`src/rtl/audio_channel_arbiter.sv`:
```
// audio_channel_arbiter: shares one PWM audio DAC sample path among N_REQ sources.
// Round-robin req/grant arbiter. Minimum and maximum grant durations are counted
// in sample ticks. Between owners, a midscale (silence) guard gap is inserted.
//
// Ports:
//   sysclk      - system clock
//   reset_n     - asynchronous active-low reset
//   sample_tick - one-cycle strobe at the audio sample rate
//   req         - per-channel level request
//   sample_in   - channel i sample at [i*SAMPLE_W +: SAMPLE_W]
//   grant       - one-hot or zero, registered
//   sample_out  - sample to the PWM modulator, registered
//   active      - high while a channel owns the grant
//
// Optional feature macro: AUD_ARB_PRIO0_EN
//   When this macro is defined, channel 0 is an alert channel. A rising req[0]
//   pre-empts the current owner immediately and skips the guard gap. Channel 0
//   also wins every IDLE arbitration.
module audio_channel_arbiter #(
    parameter int unsigned N_REQ       = 4,
    parameter int unsigned SAMPLE_W    = 8,
    parameter int unsigned MIN_HOLD    = 256,
    parameter int unsigned MAX_HOLD    = 4096,
    parameter int unsigned GUARD_TICKS = 16
) (
    input  logic                      sysclk,
    input  logic                      reset_n,
    input  logic                      sample_tick,
    input  logic [N_REQ-1:0]          req,
    input  logic [N_REQ*SAMPLE_W-1:0] sample_in,
    output logic [N_REQ-1:0]          grant,
    output logic [SAMPLE_W-1:0]       sample_out,
    output logic                      active
);

    localparam int unsigned HOLD_SAT = (MIN_HOLD > MAX_HOLD) ? MIN_HOLD : MAX_HOLD;
    localparam int unsigned CNT_MAX  = (HOLD_SAT > GUARD_TICKS) ? HOLD_SAT : GUARD_TICKS;
    localparam int unsigned CNT_W    = (CNT_MAX > 0) ? $clog2(CNT_MAX + 1) : 1;
    localparam int unsigned PTR_W    = $clog2(N_REQ);
    localparam logic [SAMPLE_W-1:0] MIDSCALE = {1'b1, {(SAMPLE_W-1){1'b0}}};

    typedef enum logic [1:0] {
        ST_IDLE  = 2'd0,
        ST_GRANT = 2'd1,
        ST_GUARD = 2'd2
    } state_t;

    state_t              state, state_d;
    logic [PTR_W-1:0]    owner, owner_d;
    logic [PTR_W-1:0]    ptr, ptr_d;
    logic [CNT_W-1:0]    hold_cnt, hold_d;
    logic [CNT_W-1:0]    guard_cnt, guard_d;
    logic [N_REQ-1:0]    grant_d;
    logic [SAMPLE_W-1:0] sample_d;
    logic                active_d;

    logic [PTR_W-1:0]    sel;
    logic [PTR_W-1:0]    cand;
    logic                found;
    logic [SAMPLE_W-1:0] owner_sample;
    logic [PTR_W-1:0]    next_ptr;
    logic                release_now;
    logic                preempt_now;

`ifdef AUD_ARB_PRIO0_EN
    logic req0_q;
    logic alert_rise;

    // Edge detector for the alert channel request.
    always_ff @(posedge sysclk or negedge reset_n) begin
        if (!reset_n) req0_q <= 1'b0;
        else          req0_q <= req[0];
    end
    assign alert_rise = req[0] & ~req0_q;
`endif

    // Round-robin scan starting at ptr.
    always_comb begin
        sel   = ptr;
        found = 1'b0;
        cand  = '0;
        for (int unsigned i = 0; i < N_REQ; i++) begin
            cand = PTR_W'((32'(ptr) + i) % N_REQ);
            if (!found && req[cand]) begin
                sel   = cand;
                found = 1'b1;
            end
        end
`ifdef AUD_ARB_PRIO0_EN
        if (req[0]) begin
            sel   = '0;
            found = 1'b1;
        end
`endif
    end

    // Owner sample mux; constant slices keep index widths exact.
    always_comb begin
        owner_sample = MIDSCALE;
        for (int unsigned i = 0; i < N_REQ; i++) begin
            if (owner == PTR_W'(i)) owner_sample = sample_in[i*SAMPLE_W +: SAMPLE_W];
        end
    end

    assign next_ptr    = (owner == PTR_W'(N_REQ - 1)) ? '0 : owner + PTR_W'(1);
    assign release_now = !req[owner] && (hold_cnt >= CNT_W'(MIN_HOLD));
    assign preempt_now = (MAX_HOLD != 0) && (hold_cnt >= CNT_W'(MAX_HOLD))
                         && ((req & ~grant) != '0);

    // State register plus registered outputs and counters.
    always_ff @(posedge sysclk or negedge reset_n) begin
        if (!reset_n) begin
            state      <= ST_IDLE;
            owner      <= '0;
            ptr        <= '0;
            hold_cnt   <= '0;
            guard_cnt  <= '0;
            grant      <= '0;
            sample_out <= MIDSCALE;
            active     <= 1'b0;
        end else begin
            state      <= state_d;
            owner      <= owner_d;
            ptr        <= ptr_d;
            hold_cnt   <= hold_d;
            guard_cnt  <= guard_d;
            grant      <= grant_d;
            sample_out <= sample_d;
            active     <= active_d;
        end
    end

    // Next-state and next-output logic.
    always_comb begin
        state_d  = state;
        owner_d  = owner;
        ptr_d    = ptr;
        hold_d   = hold_cnt;
        guard_d  = guard_cnt;
        grant_d  = grant;
        sample_d = sample_out;
        active_d = active;

        case (state)
            ST_IDLE: begin
                grant_d  = '0;
                active_d = 1'b0;
                sample_d = MIDSCALE;
                if (found) begin
                    state_d  = ST_GRANT;
                    owner_d  = sel;
                    grant_d  = N_REQ'(1) << sel;
                    active_d = 1'b1;
                    hold_d   = '0;
                end
            end

            ST_GRANT: begin
`ifdef AUD_ARB_PRIO0_EN
                if (alert_rise && (owner != '0)) begin
                    // Alert pre-emption: no guard, channel 0 wins IDLE next cycle.
                    state_d  = ST_IDLE;
                    grant_d  = '0;
                    active_d = 1'b0;
                    sample_d = MIDSCALE;
                    ptr_d    = next_ptr;
                end else
`endif
                if (release_now || preempt_now) begin
                    state_d  = (GUARD_TICKS == 0) ? ST_IDLE : ST_GUARD;
                    grant_d  = '0;
                    active_d = 1'b0;
                    sample_d = MIDSCALE;
                    guard_d  = '0;
                    ptr_d    = next_ptr;
`ifdef AUD_ARB_PRIO0_EN
                    if (owner == '0) ptr_d = ptr;
`endif
                end else if (sample_tick) begin
                    sample_d = owner_sample;
                    if (hold_cnt < CNT_W'(HOLD_SAT)) hold_d = hold_cnt + CNT_W'(1);
                end
            end

            ST_GUARD: begin
                grant_d  = '0;
                active_d = 1'b0;
                sample_d = MIDSCALE;
                if (guard_cnt == CNT_W'(GUARD_TICKS)) begin
                    state_d = ST_IDLE;
                end else if (sample_tick) begin
                    guard_d = guard_cnt + CNT_W'(1);
                end
            end

            default: begin
                state_d  = ST_IDLE;
                grant_d  = '0;
                active_d = 1'b0;
                sample_d = MIDSCALE;
            end
        endcase
    end

endmodule

```
`config.mk`:
```
export PLATFORM = ihp-sg13g2
export DESIGN_NAME = audio_channel_arbiter
export DESIGN_NICKNAME = d
export VERILOG_FILES = /design/src/rtl/audio_channel_arbiter.sv
export SDC_FILE = /design/constraint.sdc
export NUM_CORES = 1
export LEC_CHECK = 0
export BUFFER_PORTS_ARGS = -buffer_cell sg13g2_buf_2
export CAP_MARGIN = 20
export CELL_PAD_IN_SITES_DETAIL_PLACEMENT = 1
export CELL_PAD_IN_SITES_GLOBAL_PLACEMENT = 1
export CORE_UTILIZATION = 48
export DETAILED_ROUTE_END_ITERATION = 10
export GPL_TIMING_DRIVEN = 0
export PLACE_DENSITY = 0.95
export SETUP_SLACK_MARGIN = 0.1
export SLEW_MARGIN = 20
export SYNTH_ARGS = -nofsm -noshare
export SYNTH_HDL_FRONTEND = slang
export SYNTH_SLANG_ARGS = --single-unit
```
`constraint.sdc`:
```
create_clock -name sysclk -period 4 [get_ports sysclk]
set_clock_uncertainty 0.15 [all_clocks]
set_input_delay 0.8 -clock sysclk [delete_from_list [all_inputs] [get_ports sysclk]]
set_output_delay 0.8 -clock sysclk [all_outputs]
set_load 0.005 [all_outputs]
```
* Word-level counts from Yosys, hierarchy flattened
Index checks and enable logic that the tools add are counted.
Storage, ports and cells: flip-flop bits (word level) 45, input bits 39, output and inout port bits 13, logic and storage cells 104
Cells by class: $add $sub $neg 6, magnitude comparators 8, equal/unequal tests 15, shift operators 1, multiplexer cells 44, bitwise logic cells 2, reductions and logical operators 20
Operator list (number):
- 13-bit 2-to-1 mux | 7
- 8-bit 2-to-1 mux | 7
- 13-bit case mux with 2 select lines | 2
- 13-bit by 1-bit adder with 13-bit output (second input constant) | 2
- 2-bit inequality test (second input constant) | 8
- 2-bit by 3-bit less-than comparator with 1-bit output (second input constant) | 5
- 2-bit 2-to-1 mux | 7
- 13-bit by 5-bit equality test with 1-bit output (second input constant) | 1
- 13-bit greater-or-equal comparator (second input constant) | 1
- 13-bit by 9-bit greater-or-equal comparator with 1-bit output (second input constant) | 1
- 13-bit less-than comparator (second input constant) | 1
- 1-bit 2-to-1 mux | 11
- 1-bit binary-select mux with 2-bit select | 5
- 4-bit 2-to-1 mux | 2
- 4-bit case mux with 2 select lines | 1
- 2-bit equality test (second input constant) | 3
- 2-bit case mux with 3 select lines | 1
- 1-bit logical AND | 5
- 5-bit AND reduction | 1
- 2-bit by 1-bit adder with 2-bit output (second input constant) | 2
- 2-bit adder (second input constant) | 2
- 4-bit AND | 1
- 2-bit by 1-bit equality test with 1-bit output (second input constant) | 2
- 1-bit logical NOT | 4
- other kinds (11) | 14

* Logic depth before layout (Yosys ltp)
Gate-level depths: netlist (run 1).
word-level depth 15, mapped depth 7, depth with buffers taken out 5

* Worst setup path before layout (run 1)
OpenSTA, ideal clock, no wires.
path type input port to flip-flop, start point input req[3], end point register hold_cnt[8], library setup time 0.126 ns, data arrival time 1.636 ns, data required time 3.724 ns, setup slack 2.087 ns, cell stages on the path 6, path buffers 1, path through buf_8 inv_2 mux4_1 a221oi_1 a21o_1 a21oi_1
On the way: cells in the longest elaborated chain, start to end 14, elaborated cells between the ends (all ways) 29, classes of those cells eq/ne (2); mux (14); bitwise (1); reduce/logical (12)
RTL lines:
- start, declared | line 29 | input logic [N_REQ-1:0] req,
- 1-bit binary-select mux with 2-bit select | line 84 | if (!found && req[cand]) begin
- 1-bit 2-to-1 mux (not written as such) | line 84
- 1-bit 2-to-1 mux | line 84
- 1-bit logical NOT | line 84
- 1-bit logical AND | line 84
- 1-bit 2-to-1 mux | line 84
- 1-bit logical NOT | line 84
- 1-bit logical AND | line 84
- 1-bit 2-to-1 mux | line 84
- 1-bit logical NOT | line 84
- 1-bit logical AND | line 84
- 1-bit 2-to-1 mux | line 84
- 2-bit inequality test (no source line)
- 5-bit AND reduction (no source line) *
- end signal, assigned | line 125 | hold_cnt <= hold_d;
- end, declared | line 51 | logic [CNT_W-1:0] hold_cnt, hold_d;
Mark *: on every way between the ends. The rest lies on a longest branch, timed or not. The select of a mux whose other input is x is not followed. A chain may end at the register's enable or synchronous reset.

* Worst setup path after layout (run 1)
start point input req[3], end point register hold_cnt[3]
The elaborated chain is that of the path after synthesis.

==> results.ini, run 1 <==
[clock_tree]
cts_sinks=45
cts_root_buf=buf_4
cts_tree=built
post-cts-setup-buffer-count=0
htreeDepth=3
cts_resized=0
clk_pin_slew_ns=0.05
clockBufferDepth=2
clk_latency_ns=0.23
cts_hold_buf=0
cts_buffers=9

[grt]
antenna_found_initial=0
grt_max_degree=9
grt_pass1_vias=2511
metal2_usage_pct=22.7
grt_pass1_wl_um=16700
busiest_layer=Metal2
grtUsageTotal_pct=8.20
metal3_usage_pct=11.4
gr-total-overflow=0
grt_util_metal4_pct=0

[finish]
diodes=0
drive_gt1_share_pct=18.1
seq_area_sq_um=2200
multi_input_area_sq_um=2280
fin_nets=408
area_growth_pct=15.5
fin_cells=370
fill_cells=657

[setup_path]
cp.arrival_ns=2.12
cp_max_fo=8
worstSetupPathType=in2reg
crit_path_max_incr_delay_ns=0.25
cp-end-kind=register
critPathRequiredTime_ns=3.96
crit_path_top_delay_cell=a22oi_1
path_common_cell=buf_1
worstPathCellList=buf_8, buf_1, nor4_1, or3_1, buf_2, buf_1, a22oi_1, nand3_1, mux2_1
cp-start-kind=primary input

[sta]
finalSetupViolations=0
fanout_violations=0
rsz0062_at_grt=false
tns_ns=0
hold_violations=0
slew_viol_final=0
max_freq_ghz=0.462
worst_pin_slew_ns=0.444
relSlewSlack_pct=82.3
whs_ns=0.161
fin_crit_ns=2.16
min_period_over_period_pct=54.1

[detailed_routing]
wl_um=10500
avgViaCountPerCell=6.53
drt_iter0_drc=175
ant_nets=0
vias=2415
firstDrtPassIters=4
drc_errors=0
wl_per_cell_um=28.3

[synthesis]
synth_top_area_share_pct=46.7
ys.flop_type=dfrbpq_1
yosys.area.top_type=dfrbpq_1
ys_top_cells_by_count=45 x dfrbpq_1, 26 x a21oi_1, 26 x inv_1
synth_area_leaders=dfrbpq_1 47%, mux4_1 7.3%, a21oi_1 5.0%
yosysWarnings=1
synth_seq_cells=45
syn_area_sq_um=4720
yosysUniqueCellTypes=32
syn_avg_cell_area_sq_um=16.3
synthCells=290
synth.most_common_cell=dfrbpq_1
synth_seq_area_share_pct=46.7
synth_fp_nets=329

[floorplanning]
start_util_pct=50.5
dieArea_sq_um=18000
nWellTaps=0
core_area_sq_um=9340
die_h_um=134
io_pins=52
die_width_um=134
rows=25

[flow_run]
maxCapViolations=0

[placement]
hpwl_um=8440
place.gp.congestion=0.447
dp.cells=358
port_buffers=50

[pwr]
switching_power_uw=381
seqPwrFrac_pct=58.5
combinationalPowerShare_pct=29.2
p_leak_uw=0.227
internal_power_uw=1120
vdd_drop_max_mv=2.16
switching_share_pct=25.4
power-per-cell-area_nw_per_um2=275
power_frac_clock_pct=12.3

[run_status]
outcome=completed

[worst_hold_path]
worstHoldPathType=reg2reg

-- layer usage --
metal	vias to the layer above	routed length, um
Metal1	1241	-
Metal5	-	17
Metal2	1110	5890
Metal3	62	4290
Metal4	2	279
-- power groups by stage --
stage / combinational [uW] / sequential, uW / clock, uW
after floorplan: 292 / 863 / 0
after global placement: 404 / 877 / 0
after detailed placement: 436 / 883 / 0
after CTS: 440 / 875 / 188
after global routing: 479 / 889 / 206
final: 438 / 876 / 184
-- placed cells by master, fill, tap and decap left out, drive strengths merged, types with 4 or more instances in the layout --
cell type   n
nand4      10
a22oi      11
nor2       23
a221oi      7
xnor2       5
o21ai      25
nand2      21
or2         4
nor2b      12
mux4        9
nor4        5
buf        86
nand3      12
a21o        7
a21oi      27
and2        8
inv        30
nor3        6
nand2b      8
dfrbpq     45
-- state kept, by name, indices dropped and copies added (netlist names) --
signal      count
hold_cnt       13
guard_cnt      13
grant           4
state           2
active          1
sample_out      8
owner           2
ptr             2
-- cells by family (layout without fill, tap and decap cells) --
group	count (synthesis)	after routing	share of synthesized area, %
xor gates and xnor gates	6	6	1.84
and+or+nand+nor	115	115	21.8
muxes	11	11	8.03
buffers and inverters	36	116	4.96
AOI/OAI and AO/OA	77	77	16.7
DFF	45	45	46.7
-- per-stage QoR --
step	instance area [sq um]	power, uW	setup WS (ns)	util, %
final	5450	1500	1.84	58.4
after global routing	5450	1570	1.73	58.4
after CTS	5450	1500	1.87	58.4
after detailed placement	5310	1320	1.63	56.8
after global placement	5180	1280	1.85	55.4
after floorplan	4720	1150	2.09	-
-- cell type report --
type / count / area share, %
buffer: 9 / 1.56
multi-input combinational: 209 / 41.9
inverter: 27 / 2.73
clock buffer: 9 / 2.40
timing repair buffer: 68 / 10.7
sequential: 45 / 40.4
clock inverter: 3 / 0.299
-- path summary, 6_finish.rpt --
check	start	to	slack, ns	cells after the start
worst max-delay path	req[3]	hold_cnt[3]	1.84	9
worst min-delay path	grant[1]	grant[1]	0.16	2
worst max register to register	hold_cnt[9]	guard_cnt[5]	2.34	7
worst min register to register	grant[1]	grant[1]	0.16	2
max in group asynchronous	reset_n	grant[2]	2.44	4
min in group asynchronous	reset_n	guard_cnt[5]	0.89	3
-- critical path, delay by kind of cell --
kind / cells / cell delay, ns
simple gates: 3 / 0.46
buf+inv: 4 / 0.45
compound gates: 1 / 0.25
mux: 1 / 0.17
No activity file was read; power rests on OpenSTA's default activity.
==> inputs of run 2 (changes only) <==
CORE_UTILIZATION = 40   (was 48)
PLACE_DENSITY = 0.89   (was 0.95)
clock period = 1.91 ns   (was 4 ns; I/O delays follow)
==> results.ini, run 2 (same netlist as run 1, synthesis figures left out) <==
[placement]
hpwl_um=8520  ; +0.85%
dp.cells=358  ; unchanged
place.gp.congestion=0.445  ; -0.40%
port_buffers=50  ; unchanged
post_dp_cell_area_sq_um=5310  ; unchanged

[setup_path]
r2r_start=hold_cnt[9]
cp.arrival_ns=1.64  ; -0.48 ns
crit_family=buffers and inverters
critPathRequiredTime_ns=1.86  ; -2.10 ns
r2r_cells=8  ; +1
crit_path_max_incr_delay_ns=0.20  ; -0.05 ns
r2r_setup_slack_ns=0.25  ; -2.09 ns
path_common_cell=buf_1
r2r-end=guard_cnt[6]
worstSetupPathType=in2reg
critPathBufInv=5  ; +1
cp-end-kind=register
crit_path_top_delay_cell=nand4_1
cp_max_fo=8  ; unchanged
cp-start-kind=primary input
worstPathCellList=buf_8, buf_1, nand2b_1, nand4_1, a22oi_1, buf_2, buf_1, nand2_2, buf_1, a22oi_1

[grt]
antenna_found_initial=0  ; unchanged
gr-total-overflow=0  ; unchanged
grt_pass1_wl_um=17000  ; +1.4%
grt_pass1_vias=2578  ; +2.7%
grtUsageTotal_pct=7.28  ; -0.92 points
grt_max_degree=9  ; unchanged

[sta]
whs_ns=0.165  ; +0.00391 ns
slew_viol_final=0  ; unchanged
relSlewSlack_pct=81.5  ; -0.83 points
max_freq_ghz=0.591
finalSetupViolations=0  ; unchanged
fin_crit_ns=1.69
fanout_violations=0  ; unchanged
rsz0062_at_grt=false
hold_violations=0  ; unchanged
min_period_over_period_pct=88.5
worst_pin_slew_ns=0.465  ; +0.0208 ns

[worst_hold_path]
hp-start=active
worstHoldPathType=reg2reg
hold_path_end=active
whs_path_depth=1  ; -1

[floorplanning]
io_pins=52  ; unchanged
dieArea_sq_um=20600  ; +15%
die_h_um=144  ; +7.1%
start_util_pct=41.3  ; -9.2 points
die_width_um=144  ; +7.1%
core_area_sq_um=11400  ; +22%
nWellTaps=0  ; unchanged
rows=28  ; +12%

[clock_tree]
cts_tree=built
clk_latency_ns=0.23  ; about the same
cts_sinks=45  ; unchanged
cts_buffers=9  ; unchanged
cts_root_buf=buf_4
htreeDepth=3  ; unchanged
clockBufferDepth=2  ; unchanged
clk_pin_slew_ns=0.04  ; about the same

[finish]
largestRegisters=guard_cnt x13, hold_cnt x13, sample_out x8
area_growth_pct=16.5
fin_cells=374  ; +1.1%
fill_cells=816  ; +24%
fin_nets=412  ; +0.98%
final_cell_mix=52 x buf_2, 45 x dfrbpq_1, 29 x inv_1, 27 x buf_1, 26 x a21oi_1
layout_commonest_cell=buf_2
drive_gt1_share_pct=18.4  ; +0.34 points
diodes=0  ; unchanged
final_area_sq_um=5500  ; +0.86%

[detailed_routing]
wl_um=10700  ; +1.7%
avgViaCountPerCell=6.55  ; +0.36%
wl_per_cell_um=28.5  ; +0.59%
drt_iter0_drc=199  ; +14%
drc_errors=0  ; unchanged
vias=2450  ; +1.4%
ant_nets=0  ; unchanged
firstDrtPassIters=4  ; unchanged

[pwr]
p_leak_uw=0.356  ; +57%
power-per-cell-area_nw_per_um2=570  ; +110%
vdd_drop_max_mv=8.03  ; +270%

[run_status]
outcome=completed

[flow_run]
maxCapViolations=0  ; unchanged

## run 2: cell count changes in the layout (fill, tap and decap cells not counted), sizes merged
cell / delta
buf: +4
## run 2: timing repair
item,in CTS,in global routing
gates resized for setup,0,1
hold endpoints to repair,0,0
hold buffers,0,0
setup buffers,0,4
setup endpoints to repair,0,7
## run 2: report_power, final
part / total [uW] / internal, uW / switching (uW)
Sequential: 1840 / 1670 / 163
Combinational: 915 / 488 / 427
Clock: 385 / 178 / 207
## run 2: cell type report
cell class	instances	area (sq um)	share of cell area (%)
Buffer	9	85.3	1.55
Clock buffer	9	131	2.37
Clock inverter	3	16.3	0.297
Inverter	27	149	2.70
Multi-Input combinational cell	209	2300	41.7
Sequential cell	45	2200	40.1
Timing Repair Buffer	72	621	11.3
## run 2: metrics by stage
| step | utilization [%] | total power (uW) | TNS (ns) | setup WS (ns) |
|---|---|---|---|---|
| 3_5_place_dp | 46.4 | 2770 | -0.339 | -0.0555 |
| 4_1_cts | 47.7 | 3160 | 0 | 0.187 |
| 3_3_place_gp | 45.3 | 2680 | 0 | 0.173 |
| 5_1_grt | 48.1 | 3320 | 0 | 0.141 |
| 2_1_floorplan | - | 2420 | 0 | 0.415 |
| 6_report | 48.1 | 3140 | 0 | 0.219 |
## run 2: how the worst max path moves through the flow
| stage | from | end | slack (ns) | cells past startpoint |
|---|---|---|---|---|
| after floorplan | req[3] | hold_cnt[8] | 0.42 | 6 |
| after global placement | req[1] | guard_cnt[2] | 0.17 | 7 |
| after detailed placement | req[3] | hold_cnt[8] | -0.06 | 9 |
| after CTS | req[3] | guard_cnt[5] | 0.19 | 9 |
| after global routing | req[3] | guard_cnt[6] | 0.14 | 10 |
| final | req[3] | guard_cnt[6] | 0.22 | 10 |
## run 2: routing by layer
layer   track usage, %  vias to the layer above  wire length (um)
Metal5               0                        -                33
Metal2            19.2                     1147              5670
Metal1               -                     1252                 -
Metal3            10.8                       49              4670
Metal4               0                        2               286
==> inputs of run 3 (changes only) <==
BUFFER_PORTS_ARGS = not set   (was -buffer_cell sg13g2_buf_2)
CORE_UTILIZATION = 45   (was 40)
DONT_BUFFER_PORTS = 1   (was not set)
PLACE_DENSITY = 0.9   (was 0.89)
==> results.ini, run 3 (same netlist as run 1, synthesis figures left out) <==
[pwr]
combinationalPowerShare_pct=25.2  ; -4.0 points
switching_power_uw=757  ; -5.1%
internal_power_uw=2260  ; -3.5%
power_frac_clock_pct=13.1  ; +0.8 points
vdd_drop_max_mv=6.48  ; -19%
seqPwrFrac_pct=61.7  ; +3.1 points
power-per-cell-area_nw_per_um2=607  ; +6.4%
p_leak_uw=0.302  ; -15%
power_uw=3010  ; -3.9%
switching_share_pct=25.1  ; -0.31 points

[sta]
max_freq_ghz=0.579  ; -2.1%
fanout_violations=0  ; unchanged
relSlewSlack_pct=82.1  ; +0.67 points
worst_pin_slew_ns=0.448  ; -0.0168 ns
min_period_over_period_pct=90.4  ; +1.9 points
fin_crit_ns=1.73  ; +0.0363 ns
finalSetupViolations=0  ; unchanged
tns_ns=0  ; unchanged
rsz0062_at_grt=false
fin_ws_ns=0.183  ; -0.0363 ns
slew_viol_final=0  ; unchanged
hold_violations=0  ; unchanged

[finish]
fill_cells=695  ; -15%
largestRegisters=guard_cnt x13, hold_cnt x13, sample_out x8
drive_gt1_share_pct=6.05  ; -12 points
final_cell_mix=45 x dfrbpq_1, 29 x inv_1, 26 x a21oi_1, 25 x o21ai_1, 23 x nor2_1
post-route-util_pct=49.7  ; +1.5 points
layout_commonest_cell=dfrbpq_1
multi_input_area_sq_um=2280  ; -0.47%
diodes=0  ; unchanged
area_growth_pct=5.15
seq_area_sq_um=2200  ; unchanged
fin_nets=352  ; -15%

[detailed_routing]
firstDrtPassIters=4  ; unchanged
wl_um=10000  ; -5.7%
vias=2300  ; -6.1%
avgViaCountPerCell=7.32  ; +12%
ant_nets=0  ; unchanged
drt_iter0_drc=173  ; -13%
wl_per_cell_um=32.0  ; +12%
drc_errors=0  ; unchanged

[grt]
grt_pass1_wl_um=16000  ; -5.5%
grt_pass1_vias=2343  ; -9.1%
grt_max_degree=46  ; +37
antenna_found_initial=0  ; unchanged
grtUsageTotal_pct=7.37  ; +0.092 points
gr-total-overflow=0  ; unchanged

[setup_path]
worstSetupPathType=in2reg
critPathBufInv=4  ; -1
cp.arrival_ns=1.69  ; +0.05 ns
cp-end-kind=register
cp_max_fo=8  ; unchanged
crit_path_max_incr_delay_ns=0.23  ; +0.03 ns
crit_family=simple AND/OR/NAND/NOR gates
cp-start-kind=primary input
path_common_cell=buf_1
worstPathCellList=buf_8, buf_1, nor4_1, or3_1, buf_2, buf_1, a22oi_1, nand3_1, mux2_1
crit_path_top_delay_cell=nor4_1
critPathRequiredTime_ns=1.87  ; about the same

[clock_tree]
cts_sinks=45  ; unchanged
cts_tree=built
cts_buffers=9  ; unchanged
clk_pin_slew_ns=0.05  ; about the same
cts_root_buf=buf_4
cts_hold_buf=0  ; unchanged
clk_latency_ns=0.22  ; about the same
cts_resized=0  ; unchanged
clockBufferDepth=2  ; unchanged
htreeDepth=3  ; unchanged

[placement]
place.gp.congestion=0.571  ; +28%
port_buffers=0  ; -100%
post-place-ws_ns=-0.0844  ; -0.0289 ns
hpwl_um=7600  ; -11%

[floorplanning]
die_width_um=137  ; -4.3%
nWellTaps=0  ; unchanged
dieArea_sq_um=18900  ; -8.5%
rows=26  ; -7.1%
core_area_sq_um=10000  ; -13%
start_util_pct=47.2  ; +5.9 points
io_pins=52  ; unchanged
die_h_um=137  ; -4.3%

[run_status]
outcome=completed

[worst_hold_path]
worstHoldPathType=in2async

[flow_run]
maxCapViolations=0  ; unchanged

-- run 3: changes by cell type in the layout (fill, tap and decap cells not counted) --
cell / before / now
nor4_2: 2 / 1
buf_1: 27 / 16
buf_2: 52 / 3
nor4_1: 3 / 4
-- run 3: worst reg2reg max path, stage delays in order (launching register included) --
cell,delay (ns)
dfrbpq_1,0.22
nor4_2,0.19
a21oi_2,0.18
a22oi_1,0.15
buf_2,0.13
buf_1,0.20
nand2_2,0.09
buf_4,0.11
o21ai_1,0.09
-- run 3: final timing paths --
kind                          startpoint            end  slack, ns  cells after the start
setup / recovery                  req[3]    hold_cnt[3]       0.18                      9
setup reg to reg             hold_cnt[9]   guard_cnt[1]       0.29                      8
hold / removal                   reset_n   guard_cnt[2]       0.11                      0
max in group asynchronous        reset_n       owner[1]       1.47                      0
hold reg to reg            sample_out[7]  sample_out[7]       0.17                      2
min in group sysclk          sample_tick  sample_out[3]       0.13                      3
-- run 3: cell type report --
type	count	share of cell area, %
Multi-Input combinational cell	209	46.0
Sequential cell	45	44.4
Inverter	27	3.00
Clock buffer	9	2.63
Timing Repair Buffer	12	1.94
Buffer	9	1.72
Clock inverter	3	0.329
-- run 3: power groups by stage --
stage / clock network, uW / registers, uW / logic (uW)
final: 396 / 1860 / 760
after floorplan: 0 / 1810 / 611
after global placement: 0 / 1860 / 691
after CTS: 405 / 1860 / 760
after global routing: 441 / 1890 / 836
after detailed placement: 0 / 1880 / 749
-- run 3: per-stage QoR --
step | std cells | hold WS, ns | instance area [sq um]
final | 314 | 0.110 | 4970
after global routing | 314 | 0.0985 | 4970
after CTS | 312 | 0.125 | 4940
after detailed placement | 300 | 0.152 | 4800
after global placement | 290 | 0.145 | 4720
after floorplan | 290 | 0.128 | 4720
-- run 3: what timing repair did --
item | in CTS | in global routing
setup buffers | 0 | 2
endpoints found under the setup margin | 0 | 4
endpoints found under the hold margin | 0 | 0
-- run 3: per-layer routing --
layer	wire [um]	GRT usage (%)	up-vias
Metal1	-	-	1130
Metal3	4540	11.1	57
Metal4	343	0	2
Metal5	6	0	-
Metal2	5150	19.5	1111
